==> src/rtl/accumulator_pkg.sv <==
// Shared defaults for the histogram combination path. The histogram and the
// pre-merger import these so their window depth and count width agree.
package accumulator_pkg;

    localparam int ACC_WIDTH_DEFAULT        = 16;
    localparam int ACC_DEPTH_DEFAULT        = 7;
    localparam int ACC_CNT_IN_WIDTH_DEFAULT = 4;
    localparam int ACC_CNT_WIDTH_DEFAULT    = 8;

    // True when a window depth / count width combination can be built:
    // at least one window entry, and an output count at least as wide as
    // the input weight so a single sample always fits.
    function automatic bit acc_params_ok(input int depth,
                                         input int cnt_width,
                                         input int cnt_in_width);
        return (depth >= 1) && (cnt_width >= cnt_in_width);
    endfunction

endpackage

==> src/rtl/accumulator_pre_merger.sv <==
// Pre-accumulation stage ahead of the histogram RAM. Samples with the same
// bin value that fall within DEPTH entries of each other are folded into the
// oldest one, so the downstream read-modify-write never sees a bin twice
// within its pipeline depth. Merged counts saturate at CNT_MAX by leaving the
// overflowing duplicate in place; it later heads its own sum, so no weight
// is ever lost.
module accumulator_pre_merger
    import accumulator_pkg::*;
#(
    parameter int WIDTH        = ACC_WIDTH_DEFAULT,
    parameter int DEPTH        = ACC_DEPTH_DEFAULT,
    parameter int CNT_IN_WIDTH = ACC_CNT_IN_WIDTH_DEFAULT,
    parameter int CNT_WIDTH    = ACC_CNT_WIDTH_DEFAULT
) (
    input  logic                    clk,
    input  logic                    rst_n,
    input  logic                    merge_en,
    input  logic                    s_valid,
    output logic                    s_ready,
    input  logic [WIDTH-1:0]        s_data,
    input  logic [CNT_IN_WIDTH-1:0] s_cnt,
    output logic                    m_valid,
    input  logic                    m_ready,
    output logic [WIDTH-1:0]        m_data,
    output logic [CNT_WIDTH-1:0]    m_cnt
);

    if (!acc_params_ok(DEPTH, CNT_WIDTH, CNT_IN_WIDTH)) begin : g_param_check
        $error("accumulator_pre_merger: need DEPTH >= 1 and CNT_WIDTH >= CNT_IN_WIDTH");
    end

    localparam logic [CNT_WIDTH:0] CNT_MAX = {1'b0, {CNT_WIDTH{1'b1}}};

    typedef struct packed {
        logic                 vd;
        logic [WIDTH-1:0]     data;
        logic [CNT_WIDTH-1:0] cnt;
    } slot_t;

    // slots[DEPTH] is the newest entry, slots[0] the head about to leave
    slot_t                slots [DEPTH+1];
    logic                 adv;
    logic [CNT_WIDTH-1:0] acc;
    logic [CNT_WIDTH:0]   trial;
    logic [DEPTH:1]       absorb;

    // The window and output register move together; anything else freezes
    assign adv     = !m_valid || m_ready;
    assign s_ready = adv;

    // Scan the window oldest-first, folding same-bin entries into the head while the sum fits
    always_comb begin
        acc    = slots[0].cnt;
        trial  = '0;
        absorb = '0;
        if (merge_en && slots[0].vd) begin
            for (int i = 1; i <= DEPTH; i++) begin
                trial = {1'b0, acc} + {1'b0, slots[i].cnt};
                if (slots[i].vd && (slots[i].data == slots[0].data) && (trial <= CNT_MAX)) begin
                    acc       = trial[CNT_WIDTH-1:0];
                    absorb[i] = 1'b1;
                end
            end
        end
    end

    // Shift the window, invalidating entries that were folded into the head
    always_ff @(posedge clk or negedge rst_n) begin
        if (!rst_n) begin
            for (int i = 0; i <= DEPTH; i++) begin
                slots[i] <= '0;
            end
        end else if (adv) begin
            for (int i = 0; i < DEPTH; i++) begin
                slots[i] <= '{vd:   slots[i+1].vd && !absorb[i+1],
                              data: slots[i+1].data,
                              cnt:  slots[i+1].cnt};
            end
            slots[DEPTH] <= '{vd:   s_valid && (s_cnt != '0),
                              data: s_data,
                              cnt:  CNT_WIDTH'(s_cnt)};
        end
    end

    // Register the head together with its merged count
    always_ff @(posedge clk or negedge rst_n) begin
        if (!rst_n) begin
            m_valid <= 1'b0;
            m_data  <= '0;
            m_cnt   <= '0;
        end else if (adv) begin
            m_valid <= slots[0].vd;
            m_data  <= slots[0].data;
            m_cnt   <= merge_en ? acc : slots[0].cnt;
        end
    end

endmodule

==> config.mk <==
export PLATFORM = ihp-sg13g2
export DESIGN_NAME = accumulator_pre_merger
export DESIGN_NICKNAME = d
export VERILOG_FILES = /design/src/rtl/accumulator_pkg.sv /design/src/rtl/accumulator_pre_merger.sv
export SDC_FILE = /design/constraint.sdc
export NUM_CORES = 1
export LEC_CHECK = 0
export BUFFER_PORTS_ARGS = -buffer_cell sg13g2_buf_2
export CAP_MARGIN = 10
export CELL_PAD_IN_SITES_DETAIL_PLACEMENT = 0
export CELL_PAD_IN_SITES_GLOBAL_PLACEMENT = 1
export CORE_ASPECT_RATIO = 0.8
export CORE_UTILIZATION = 48
export DETAILED_ROUTE_END_ITERATION = 6
export PLACE_DENSITY = 0.77
export SYNTH_ARGS = -nofsm -noshare
export SYNTH_HDL_FRONTEND = slang
export SYNTH_SLANG_ARGS = --single-unit
==> constraint.sdc <==
create_clock -name clk -period 3.85 [get_ports clk]
set_input_delay 0.385 -clock clk [delete_from_list [all_inputs] [get_ports clk]]
set_output_delay 0.385 -clock clk [all_outputs]
set_load 0.05 [all_outputs]
# == Word-level counts from Yosys, hierarchy flattened ==
# Cells that the tools add are included.
# totals
ff_bits,193
input_bits,25
word_cells,104
# classes
addsub,7
magnitude_cmp,7
eq_ne,7
mux,23
reduce_logical,33
# op_table
operator,count
$eq A16 B16 Y1,7
$mux W8,14
$add A8 B4 Y9,6
$le A9 B8 Y1 const B,6
$logic_and A1 B1 Y1,23
$le A5 B8 Y1 const B,1
$logic_not A1 Y1,8
$mux W1,7
$mux W7,1
$add A4 B4 Y5,1
$mux W5,1
$reduce_bool A4 Y1,1
$logic_or A1 B1 Y1,1

# == Logic depth before layout (Yosys ltp) ==
# Gate-level depths: netlist (run 1).
# depth
ltp_word,37
ltp_mapped,25
ltp_nobuf,19

# == Worst setup path after synthesis (run 1) ==
# No wires, ideal clock.
# synth_timing
kind,reg2reg
from,register slots[197] (netlist name)
to,register m_cnt[5]
setup_ns,0.121
arrival_time_ns,3.333
setup_slack_ns,0.396
stages_incl_launch_ff,22
period_less_slack_ns,3.454
path_cell_list,dfrbpq_1 buf_8 xor2_1 nor4_2 and4_2 buf_4 a22oi_1 a221oi_1 buf_8 and2_2 a221oi_1 nor4_2 xnor2_1 buf_8 xnor2_1 mux4_1 nor4_1 xnor2_1 o21ai_1 a21oi_2 and3_1 or3_1
# synth_between
elab_chain_cells,36
word_cells_on_any_way,48
# synth_rtl
element,line,text
start: declaration,accumulator_pre_merger.sv:41,slot_t slots [DEPTH+1];
start signal: indexed assignment,accumulator_pre_merger.sv:75,"slots[i] <= '{vd: slots[i+1].vd && !absorb[i+1],"
start signal: indexed assignment,accumulator_pre_merger.sv:79,"slots[DEPTH] <= '{vd: s_valid && (s_cnt != '0),"
$eq A16 B16 Y1,accumulator_pre_merger.sv:59,if (slots[i].vd && (slots[i].data == slots[0].data) && (trial <= CNT_MAX)) begin
$logic_and A1 B1 Y1 (2 in a row),accumulator_pre_merger.sv:59,
$mux W5,accumulator_pre_merger.sv:59,
$mux W8,accumulator_pre_merger.sv:56,if (merge_en && slots[0].vd) begin
$add A8 B4 Y9,accumulator_pre_merger.sv:58,"trial = {1'b0, acc} + {1'b0, slots[i].cnt};"
$le A9 B8 Y1,accumulator_pre_merger.sv:59,
$logic_and A1 B1 Y1,accumulator_pre_merger.sv:59,
$mux W8,accumulator_pre_merger.sv:59,
[... 19 more ...],--,
$mux W8,accumulator_pre_merger.sv:59,
$mux W8,accumulator_pre_merger.sv:56,
$add A8 B4 Y9,accumulator_pre_merger.sv:58,
$le A9 B8 Y1,accumulator_pre_merger.sv:59,
$logic_and A1 B1 Y1,accumulator_pre_merger.sv:59,
$mux W8 (*),accumulator_pre_merger.sv:59,
$mux W8 (*),accumulator_pre_merger.sv:56,
$mux W8 (*),accumulator_pre_merger.sv:94,m_cnt <= merge_en ? acc : slots[0].cnt;
end signal: assignment,accumulator_pre_merger.sv:94,
end: declaration,accumulator_pre_merger.sv:25,output logic [CNT_WIDTH-1:0] m_cnt
# Mark *: on every way between the ends. The rest lies on a longest branch, timed or not. The select of a mux whose other input is x is not followed.
# A chain may end at the register's enable or synchronous reset.

# == Worst setup path after layout (run 1) ==
# layout_timing
from,register slots[185] (netlist name)
to,register m_cnt[3]
# The elaborated chain is that of the path after synthesis.

==> results.md, run 1 <==
* Reported net switching power at between 2 and 3 mW
* Detail-routed via count per cell at about 6.5
* Most instantiated flip-flop cell in the synthesis netlist: sg13g2_dfrbpq_1
* Flop and latch count out of synthesis at roughly 190
* DRC violation count after routing at 0
* Clock-pin slew reported for the worst setup and hold paths after clock tree synthesis at 0.03 ns
* Synthesized-area fraction occupied by ao, oa, aoi and oai cells at 5.64%
* Total die area at 58,700 sq um
* Commonest cells after routing, fill and taps aside: 189 x sg13g2_dfrbpq_1, 174 x sg13g2_mux2_1, 137 x sg13g2_buf_1
* Final-report max-slew violation count at 0
* Parity-gate share of the synthesized area counting xor and xnor cells at 10.4%
* Most frequent cell on the critical path: sg13g2_xnor2_1
* Main combinational cell family by area after synthesis: simple AND/OR/NAND/NOR gates
* Final routed wire length divided by cell count at 28.9 um
* Fraction of power consumed by the clock network at 20.3%
* Final layout net count at 1,296
* Total GRT Usage at 8.25%
* R2r endpoint: m_cnt[3]
* Crit path arrival time at ~3.9 ns
* Standard cell with the maximum stage delay on the critical path: sg13g2_and4_2
* Port Buffers at about 50
* TritonCTS clock tree: built
* TritonCTS sink count at 192
* Violations in the final reports: max-fanout violations
* Max incr delay on CP at 0.26 ns
* Reg-to-reg slack, setup at 0.18 ns
* Number of instances in the synthesized netlist at around 1,100
* CP max FO at 8
* Total length of routed wires at 36,700 um
* Switching Share at ~29%
* Power Internal at 6.53 mW
* Final setup violating endpoints at 0
* Final Hold Slack at around 0.18 ns
* Mean instance size in the synthesized netlist at 18.8 sq um
* Final Skew at 0.0118 ns
* Share of the clock period used by the worst path after layout at around 95%
* Category of the worst setup path capture point: flip-flop
* Cell breakdown of the critical path: xor2_1 -> nor4_2 -> and4_2 -> buf_1 -> nand3_1 -> xor2_1 -> buf_1 -> nor3_2 -> nor2_1 -> xnor2_1 -> buf_4 -> a21o_1 -> nand3_1 -> buf_1 -> xor2_1 -> xnor2_1 -> xnor2_1 -> a21o_1 -> a21oi_1 -> nor3_1 -> xnor2_1 -> o21ai_1 -> mux2_1
* Fraction of synthesized cell area taken by the top area cell type at 45.7%
* Start of the worst register-to-register path: slots[185]
* Number of routed nets with antenna violations at 0
* Floorplan die height at 220 um
* Distinct cell type count of the synthesized netlist at 42
* Multiplexer fraction of the synthesized cell area at around 16%
* Slew HR at approximately four fifths
* Maximum count of clock buffers along a single path at 3
* Detailed-router iteration count before antenna repair at 4
* Startpoint kind of the worst setup timing path: flip-flop
* Portion of total power attributed to sequential cells at 49.1%
* Insertion delay of the later-clocked pin in the worst-skew pair at 0.38 ns
* Simple-Gate Fraction of Synth Area at 16.1%
* Vias after detailed routing at between 8,000 and 9,000
* Initial cell density of the core at about half
* Antenna cell count at 0
* Overflow after GRT at 0
* Horizontal die dimension at 267 um
* Power per cell area at 403 nW/um^2
* Cell row count at 48
* Global-route wire length before repair at approximately 58,000 um
* Number of primary I/O pins at 51
* Share of synthesized area occupied by flip-flops and latches at 45.7%
* Critical path buffers and inverters at 4
* Fraction of final layout cells sized beyond drive strength 1 at 12.8%
* Top area cells in the synthesized netlist: sg13g2_dfrbpq_1 46%, sg13g2_mux2_1 15%, sg13g2_xnor2_1 7.3%
* Run status: finished with violations
* Count of inserted tapcells at 0
* Antenna violations before repair at 0
* Depth of the worst register-to-register path at 23
* CP top delay family: simple AND/OR/NAND/NOR gates
* Maximum number of pins on one net before global-route repair at 17
* H-tree Lvls at 5
* Worst hold-check path type: in -> reg
* Dominant cell type by area after synthesis: sg13g2_dfrbpq_1
* Detailed Place HPWL at 28,400 um
* Leakage component of the power at 1350 nW
* Maximum frequency from static timing analysis at 273 MHz
* Syn nets at 1,122
* Combined area of all synthesized cells at 20,600 sq um
* Initial drt markers at 380
* GPL Wtd Cong at 0.510
* Max-fanout violation count at 1
* Root buffer cell: sg13g2_buf_8
* Number of instances on the worst hold path at 3
* Warning count from the yosys run at 1
* Fin crit period at around 3.7 ns
* Area overhead of the layout relative to synthesis at 10.3%
* Combinational group share of total power at a little under a third
* Launch instance of the worst min-delay path: s_cnt[0]
* Tightest Pin Transition at 0.493 ns
* Hold Path End: slots[0]
* Data required time of the worst path at 4.11 ns
* Total power after layout at between 9 and 10 mW
* Leading cell type in the layout, fill and taps excluded: sg13g2_dfrbpq_1
* Number of global-route vias before repair at just under 9,000
* Critical path class: reg -> reg
* Number of buffers created by CTS at 49
* Max Cap Viol at 0
* Core box area at 41,900 sq um
* Peak supply drop at 5.44 mV
* Endpoints failing hold at 0
per-layer routing:
metal | vias up | track usage [%] | routed length, um
Metal3 | 129 | 15.0 | 18400
Metal5 | - | 0 | 0
Metal4 | 0 | 0.00745 | 591
Metal2 | 3761 | 18.3 | 17600
Metal1 | 4334 | - | -
stage by stage:
step                      utilization [%]  cell area (sq um)  instances  setup slack, ns  TNS [ns]
after CTS                            53.3              22300       1239           0.0290         0
after global placement               49.7              20800       1190           0.0351         0
after floorplan                         -              20600       1097            0.396         0
after detailed placement             49.7              20800       1190          -0.0468   -0.0766
after global routing                 54.2              22700       1269          -0.0156   -0.0216
final                                54.2              22700       1269            0.185         0
power by group through the flow:
stage,logic [mW],registers [mW],clock network [mW]
4_1_cts,2.73,4.50,1.87
3_5_place_dp,2.72,4.52,0
5_1_grt,3.06,4.60,1.96
3_3_place_gp,2.68,4.50,0
6_report,2.80,4.49,1.86
2_1_floorplan,2.25,4.44,0
worst max-delay path by stage:
stage | to | start | depth (start not counted) | slack, ns
detailed placement | m_cnt[5] | slots[197] | 23 | -0.05
CTS | m_cnt[5] | slots[198] | 23 | 0.03
global placement | m_cnt[5] | slots[197] | 23 | 0.04
finish | m_cnt[3] | slots[185] | 23 | 0.18
floorplan | m_cnt[5] | slots[197] | 21 | 0.40
global route | m_cnt[5] | slots[187] | 23 | -0.02
state kept, by name (all words and copies together), names as in the netlist:
register / count
slots: 168
m_data: 16
m_cnt: 7
m_valid: 1
tightest hold or removal path, stage by stage:
cell and delay [ns]:
sg13g2_buf_2 0.06, sg13g2_nand2_1 0.04, sg13g2_o21ai_1 0.04
cells in the mapped netlist, types with 10 or more instances:
master and n:
sg13g2_dfrbpq_1 192, sg13g2_mux2_1 174, sg13g2_xnor2_1 104, sg13g2_nand2_1 84, sg13g2_o21ai_1 66, sg13g2_nor2_1 51, sg13g2_buf_1 46, sg13g2_xor2_1 43
sg13g2_nor3_1 41, sg13g2_nand3_1 34, sg13g2_nand4_1 30, sg13g2_nor4_1 28, sg13g2_inv_1 26, sg13g2_a21oi_1 19, sg13g2_buf_8 18, sg13g2_and2_1 12
sg13g2_nand2b_1 12, sg13g2_a21o_1 11, sg13g2_and4_1 11, sg13g2_buf_4 11, sg13g2_and3_1 10
what timing repair did:
item,CTS,global route
hold buffers,0,0
setup buffers,0,30
resized for setup,2,23
gates cloned,0,0
setup endpoints to repair,3,5
pin swaps,1,19
layout make-up:
class | instances | area, sq um
Inverter | 27 | 149
Fill cell | 2268 | 19200
Clock buffer | 49 | 1500
Tie cell | 1 | 7.26
Timing Repair Buffer | 204 | 1630
Multi-Input combinational cell | 796 | 10000
Sequential cell | 192 | 9410
cell families (layout without fill, tap and decap cells):
family          count (synthesis)  in the layout
compound gates                115            115
other cells                     1              1
buf+inv                       108            280
mux                           180            180
simple gates                  354            354
xor+xnor                      147            147
flops                         192            192
No activity file was read; power rests on OpenSTA's default activity.
==> run 2, diff against run 1 <==
==> constraint.sdc (replaced) <==
create_clock -name clk -period 3.85 [get_ports clk]
set_input_delay 0.5775 -clock clk [delete_from_list [all_inputs] [get_ports clk]]
set_output_delay 0.5775 -clock clk [all_outputs]
set_load 0.05 [all_outputs]
==> run 2 against run 1 <==
- the run still ends with max-fanout violations unresolved
- clock power hardly changed
- combinational power grew 1%
- critical path depth fell by 2
- wire length is 0.84% higher
- clock-buffer cell count did not move
==> results.md, run 2 (synthesis gave the netlist of run 1 again) <==
* Run status: finished with violations
* Violations in the final reports: max-fanout violations
* Root buffer cell: sg13g2_buf_8
* Cell row count at 48 (unchanged)
* Utilization after layout at 54.3% (+0.11 points)
* Number of placed instances with taps included at 1,181 (-0.76%)
* Antenna cell count at 0 (unchanged)
* Count of inserted tapcells at 0 (unchanged)
* Max-fanout violation count at 1 (unchanged)
* Maximum number of pins on one net before global-route repair at 17 (unchanged)
* Reported net switching power at 2.64 mW (+1.0%)
* Share of the clock period used by the worst path after layout at 92.8% (-2.4 points)
* Initial cell density of the core at 49.1% (unchanged)
* TritonCTS sink count at 192 (unchanged)
* Horizontal die dimension at 267 um (unchanged)
* Number of inserted filler cells in the final layout at 2,219 (-2.2%)
* Floorplan die height at 220 um (unchanged)
* Register with the most flip-flops: slots
* Total power after layout at 9.19 mW (+0.48%)
* Fraction of final layout cells sized beyond drive strength 1 at 14.1% (+1.3 points)
* Largest register FFs at 168 (unchanged)
* Total die area at 58,700 sq um (unchanged)
* Placed standard-cell area at 20,800 sq um (-0.32%)
* Total GRT Usage at 8.25% (about the same)
* Core box area at 41,900 sq um (unchanged)
* Category of the worst setup path capture point: flip-flop
* Critical path class: reg -> reg
* Tightest Pin Transition at 0.551 ns (+0.0585 ns)
* Switching Share at 28.7% (+0.15 points)
* Fraction of power consumed by the clock network at 20.2% (about the same)
* Launch instance of the worst min-delay path: m_cnt[0]
* Slew HR at 78.0% (-2.3 points)
* Power Internal at 6.55 mW (+0.27%)
* Final layout net count at 1,288 (-0.62%)
* Detail-routed via count per cell at 6.47 (-0.19%)
* Combinational group share of total power at 30.8% (+0.2 points)
* GPL Wtd Cong at 0.505 (-0.98%)
* Commonest cells after routing, fill and taps aside: 189 x sg13g2_dfrbpq_1, 172 x sg13g2_mux2_1, 123 x sg13g2_buf_1
* Portion of total power attributed to sequential cells at 49.0% (about the same)
* Crit path arrival time at 3.83 ns (-0.09 ns)
* DRC violation count after routing at 0 (unchanged)
* Post-Layout Inst Area at 22,700 sq um (+0.20%)
* CP max FO at 5 (-3)
* Initial drt markers at 383 (+0.79%)
* Start of the worst register-to-register path: slots[185]
* Peak supply drop at 5.42 mV (-0.23%)
* Power per cell area at 404 nW/um^2 (+0.28%)
* Largest registers: slots x168, m_data x16, m_cnt x7
* Final Skew at 0.0147 ns (+0.00294 ns)
* Number of global-route vias before repair at 8,672 (-0.10%)
* Max Cap Viol at 0 (unchanged)
* Maximum frequency from static timing analysis at 280 MHz (+2.5%)
* Fin crit period at 3.57 ns (-0.0906 ns)
* Final std cells w/o fill at 1,261 (-0.63%)
* CP Launch Point: slots[185]
* Overflow after GRT at 0 (unchanged)
* Clock-pin slew reported for the worst setup and hold paths after clock tree synthesis at 0.03 ns (about the same)
* Number of primary I/O pins at 51 (unchanged)
* Number of routed nets with antenna violations at 0 (unchanged)
* Maximum count of clock buffers along a single path at 3 (unchanged)
* H-tree Lvls at 5 (unchanged)
* Final routed wire length divided by cell count at 29.3 um (+1.5%)
* Final setup violating endpoints at 0 (unchanged)
* Port Buffers at 49 (unchanged)
* Detailed-router iteration count before antenna repair at 4 (unchanged)
* Leading cell type in the layout, fill and taps excluded: sg13g2_dfrbpq_1
* Reg-to-reg slack, setup at 0.28 ns (+0.09 ns)
* Sum Neg Setup Slack at 0 ns (unchanged)
* Insertion delay of the later-clocked pin in the worst-skew pair at 0.38 ns (about the same)
* Antenna violations before repair at 0 (unchanged)
* Detailed Place HPWL at 28,200 um (-0.80%)
* Final-report max-slew violation count at 0 (unchanged)
* Area overhead of the layout relative to synthesis at 10.5%
* Endpoints failing hold at 0 (unchanged)
* TritonCTS clock tree: built
* Data required time of the worst path at 4.10 ns (about the same)
* Worst hold-check path type: reg -> reg
* Number of buffers created by CTS at 49 (unchanged)
* Area occupied by multi-input gates at 10,100 sq um (+0.56%)
* Total length of routed wires at 37,000 um (+0.84%)
* Vias after detailed routing at 8,157 (-0.81%)
* Leakage component of the power at 1360 nW (+0.76%)
* Number of buffers inserted by hold repair at cts at 0 (unchanged)
* Startpoint kind of the worst setup timing path: flip-flop
* Global-route wire length before repair at 57,500 um (about the same)
* Register cell area after layout at 9410 sq um (unchanged)
## run 2: cell count changes in the layout (fill, tap and decap cells not counted), sizes merged
cell  previous run  this run
buf            253       245
## run 2: area by class of cell
type / instances / area share [%]
multi-input cells: 796 / 44.2
inverters: 27 / 0.654
clock buffers: 49 / 6.61
tie cells: 1 / 0.0319
flip-flops and latches: 192 / 41.4
repair buffers: 196 / 7.11
## run 2: power by group through the flow
stage                     registers [mW]  logic [mW]  clock network (mW)
final                               4.50        2.84                1.86
after global routing                4.60        3.11                1.95
after CTS                           4.50        2.73                1.87
after detailed placement            4.52        2.70                   0
after global placement              4.50        2.69                   0
after floorplan                     4.44        2.25                   0
## run 2: critical path, cell delays in order, from the launching register on
cell,delay (ns)
sg13g2_dfrbpq_1,0.23
sg13g2_xor2_1,0.14
sg13g2_nor4_2,0.18
sg13g2_and4_2,0.25
sg13g2_nand3_1,0.14
sg13g2_xor2_1,0.18
sg13g2_o21ai_1,0.14
sg13g2_buf_2,0.12
sg13g2_o21ai_1,0.19
sg13g2_mux2_1,0.21
sg13g2_a221oi_1,0.23
sg13g2_nor2b_1,0.16
sg13g2_a22oi_1,0.14
sg13g2_buf_1,0.11
sg13g2_nor3_2,0.14
sg13g2_nor2_1,0.10
sg13g2_xnor2_1,0.17
sg13g2_xor2_1,0.17
sg13g2_xnor2_1,0.15
sg13g2_a21oi_2,0.08
sg13g2_and3_1,0.10
sg13g2_or3_1,0.14
## run 2: final timing paths
check / end / cells after the start
max: m_cnt[5] / 21
min: m_cnt[0] / 2
max reg2reg: m_cnt[5] / 21
min reg2reg: m_cnt[0] / 2
max in group asynchronous: slots[148] / 5
min in group asynchronous: slots[28] / 1
## run 2: repair_timing
action,CTS,global route
endpoints found under the setup margin,3,5
cloned,0,0
resized for setup,1,41
setup buffers,1,30
pin swaps,2,31
## run 2: per-stage QoR
stage | hold slack (ns) | setup slack, ns
after floorplan | 0.270 | 0.396
after global placement | 0.274 | 0.0581
after detailed placement | 0.282 | -0.0314
after CTS | 0.291 | 0.00701
after global routing | 0.305 | -0.0609
final | 0.286 | 0.275
## run 2: routing by layer
metal   vias to the layer above  part of all wire [%]  track usage (%)  wire length (um)
Metal1                     4310                     -                -                 -
Metal2                     3757                    49             18.2             18100
Metal3                       90                    50             15.1             18400
Metal4                        0                   1.2           0.0521               462
Metal5                        -                     0                0                 0
==> run 3, diff against run 2 <==
- CORE_UTILIZATION: 48 -> 40
- PLACE_DENSITY: 0.77 -> 0.65
- RECOVER_POWER: not set -> 50
==> run 3 against run 2 <==
- the flow still finishes with violations (max-fanout violations)
- clock-buffer cell count stayed put
- highest routed layer is now Metal5
- wire length increased by 5.9%
- first-iteration DRC count fell by 4.2%
==> results.md, run 3 (synthesis gave the netlist of run 1 again) <==
* Floorplan die height at 238 um (+8.0%)
* Final Skew at 0.00972 ns (-0.00501 ns)
* Register with the most flip-flops: slots
* Crit path arrival time at 3.89 ns (+0.06 ns)
* Commonest cells after routing, fill and taps aside: 189 x sg13g2_dfrbpq_1, 173 x sg13g2_mux2_1, 161 x sg13g2_buf_1
* Largest register FFs at 168 (unchanged)
* Startpoint kind of the worst setup timing path: flip-flop
* Worst hold-check path type: reg -> reg
* Data required time of the worst path at 4.11 ns (about the same)
* Fraction of final layout cells sized beyond drive strength 1 at 11.6% (-2.5 points)
* Number of routed nets with antenna violations at 0 (unchanged)
* Total die area at 68,700 sq um (+17%)
* Number of global-route vias before repair at 8,824 (+1.8%)
* Leakage component of the power at 1880 nW (+39%)
* Overflow after GRT at 0 (unchanged)
* Area overhead of the layout relative to synthesis at 10.8%
* Fraction of power consumed by the clock network at 20.3% (about the same)
* Run status: finished with violations
* Final setup violating endpoints at 0 (unchanged)
* Detail-routed via count per cell at 6.47 (about the same)
* Detailed Place HPWL at 30,000 um (+6.6%)
* DRC violation count after routing at 0 (unchanged)
* Switching Share at 28.9% (+0.18 points)
* Horizontal die dimension at 289 um (+8.3%)
* Power per cell area at 404 nW/um^2 (about the same)
* Total GRT Usage at 7.43% (-0.82 points)
* Category of the worst setup path capture point: flip-flop
* Final std cells w/o fill at 1,279 (+1.4%)
* Final layout net count at 1,306 (+1.4%)
* Cell row count at 53 (+10%)
* Portion of total power attributed to sequential cells at 48.9% (about the same)
* Number of inserted filler cells in the final layout at 2,971 (+34%)
* Tightest Pin Transition at 0.519 ns (-0.0322 ns)
* Share of the clock period used by the worst path after layout at 94.2% (+1.4 points)
* Max Cap Viol at 0 (unchanged)
* Number of primary I/O pins at 51 (unchanged)
* Final routed wire length divided by cell count at 30.6 um (+4.4%)
* Number of buffers created by CTS at 49 (unchanged)
* Largest registers: slots x168, m_data x16, m_cnt x7
* Maximum number of pins on one net before global-route repair at 17 (unchanged)
* Vias after detailed routing at 8,271 (+1.4%)
* Number of placed instances with taps included at 1,192 (+0.93%)
* Leading cell type in the layout, fill and taps excluded: sg13g2_dfrbpq_1
* Final Hold Slack at 0.282 ns (-0.00436 ns)
* Critical path class: reg -> reg
* Maximum frequency from static timing analysis at 276 MHz (-1.5%)
* H-tree Lvls at 5 (unchanged)
* Initial cell density of the core at 40.6% (-8.5 points)
* Antenna cell count at 0 (unchanged)
* Initial drt markers at 367 (-4.2%)
* Violations in the final reports: max-fanout violations
* TritonCTS clock tree: built
* Fin crit period at 3.63 ns (+0.0528 ns)
* Count of inserted tapcells at 0 (unchanged)
* Number of buffers inserted by hold repair at cts at 0 (unchanged)
* Endpoints failing hold at 0 (unchanged)
* Global-route wire length before repair at 60,200 um (+4.7%)
* Combinational group share of total power at 30.9% (about the same)
* Detailed-router iteration count before antenna repair at 4 (unchanged)
* Antenna violations before repair at 0 (unchanged)
* Setup slack of the critical path after layout at 0.223 ns (-0.0528 ns)
* GPL Wtd Cong at 0.486 (-3.8%)
* Slew HR at 79.3% (+1.3 points)
* Port Buffers at 49 (unchanged)
* Setup repair after global routing missed its margin: true
* Total length of routed wires at 39,200 um (+5.9%)
* CP max FO at 4 (-1)
* Reported net switching power at 2.67 mW (+0.96%)
* Peak supply drop at 5.57 mV (+2.7%)
* Maximum count of clock buffers along a single path at 3 (unchanged)
* Clock-pin slew reported for the worst setup and hold paths after clock tree synthesis at 0.03 ns (about the same)
* Final-report max-slew violation count at 0 (unchanged)
* Root buffer cell: sg13g2_buf_8
* Max-fanout violation count at 1 (unchanged)
* Insertion delay of the later-clocked pin in the worst-skew pair at 0.38 ns (about the same)
* Core box area at 50,700 sq um (+21%)
* TritonCTS sink count at 192 (unchanged)
* Setup WS pre-CTS at -0.0253 ns (+0.00613 ns)
* Power Internal at 6.55 mW (about the same)
## run 3: changes by cell type in the layout (fill, tap and decap cells not counted), sizes merged
| cell | previous run | this run |
|---|---|---|
| buf | 245 | 263 |
## run 3: cell type report
type                            count  area (sq um)  area share, %
Multi-Input combinational cell    796          9990           43.8
Sequential cell                   192          9410           41.3
Timing Repair Buffer              214          1740           7.65
Clock buffer                       49          1500           6.60
Inverter                           27           149          0.652
Tie cell                            1          7.26         0.0318
## run 3: per-stage QoR
stage / area [sq um] / total power [mW] / utilization, % / TNS (ns)
after CTS: 22400 / 9.20 / 44.2 / 0
final: 22800 / 9.22 / 45.0 / 0
after detailed placement: 20900 / 7.30 / 41.2 / -0.0253
after global routing: 22800 / 9.73 / 45.0 / -0.259
after global placement: 20900 / 7.29 / 41.2 / 0
after floorplan: 20600 / 6.69 / - / 0
## run 3: metal layers
| metal | track usage, % | wire length (um) |
|---|---|---|
| Metal3 | 13.6 | 19500 |
| Metal5 | 0 | 4 |
| Metal2 | 16.3 | 19100 |
| Metal4 | 0.0249 | 479 |
## run 3: path summary, 6_finish.rpt
kind	from	to	slack (ns)	cells after the start
max in group asynchronous	rst_n	slots[164]	2.42	5
max	slots[197]	m_cnt[5]	0.22	25
max reg2reg	slots[197]	m_cnt[5]	0.22	25
min	m_cnt[1]	m_cnt[1]	0.28	2
min reg2reg	m_cnt[1]	m_cnt[1]	0.28	2
min in group asynchronous	rst_n	m_data[3]	0.47	1
## run 3: repair_timing
| item | 4_1_cts | 5_1_grt |
|---|---|---|
| pin swaps | 3 | 32 |
| endpoints found under the setup margin | 4 | 5 |
| setup buffers | 2 | 36 |
| resized for setup | 2 | 26 |
## run 3: power by group through the flow
stage / registers (mW) / logic (mW) / clock network (mW)
after floorplan: 4.44 / 2.25 / 0
after global placement: 4.53 / 2.76 / 0
after detailed placement: 4.55 / 2.75 / 0
after CTS: 4.52 / 2.79 / 1.89
after global routing: 4.61 / 3.13 / 1.98
final: 4.51 / 2.85 / 1.87
## run 3: worst max-delay path, stage by stage (launching register included)
cell and delay (ns):
sg13g2_dfrbpq_2 0.19, sg13g2_buf_1 0.11, sg13g2_xor2_1 0.12, sg13g2_nor4_1 0.23
sg13g2_and4_2 0.24, sg13g2_a22oi_1 0.06, sg13g2_a221oi_1 0.20, sg13g2_buf_2 0.15
sg13g2_and2_2 0.13, sg13g2_a221oi_1 0.10, sg13g2_nor4_2 0.20, sg13g2_buf_1 0.15
sg13g2_nor3_1 0.06, sg13g2_nor4_1 0.18, sg13g2_nand4_1 0.19, sg13g2_xor2_1 0.14
sg13g2_buf_2 0.12, sg13g2_buf_8 0.09, sg13g2_nor4_1 0.20, sg13g2_nand2_1 0.11
sg13g2_nand4_1 0.08, sg13g2_buf_2 0.10, sg13g2_a21oi_2 0.05, sg13g2_nor2b_2 0.09
sg13g2_and3_1 0.09, sg13g2_or3_1 0.13
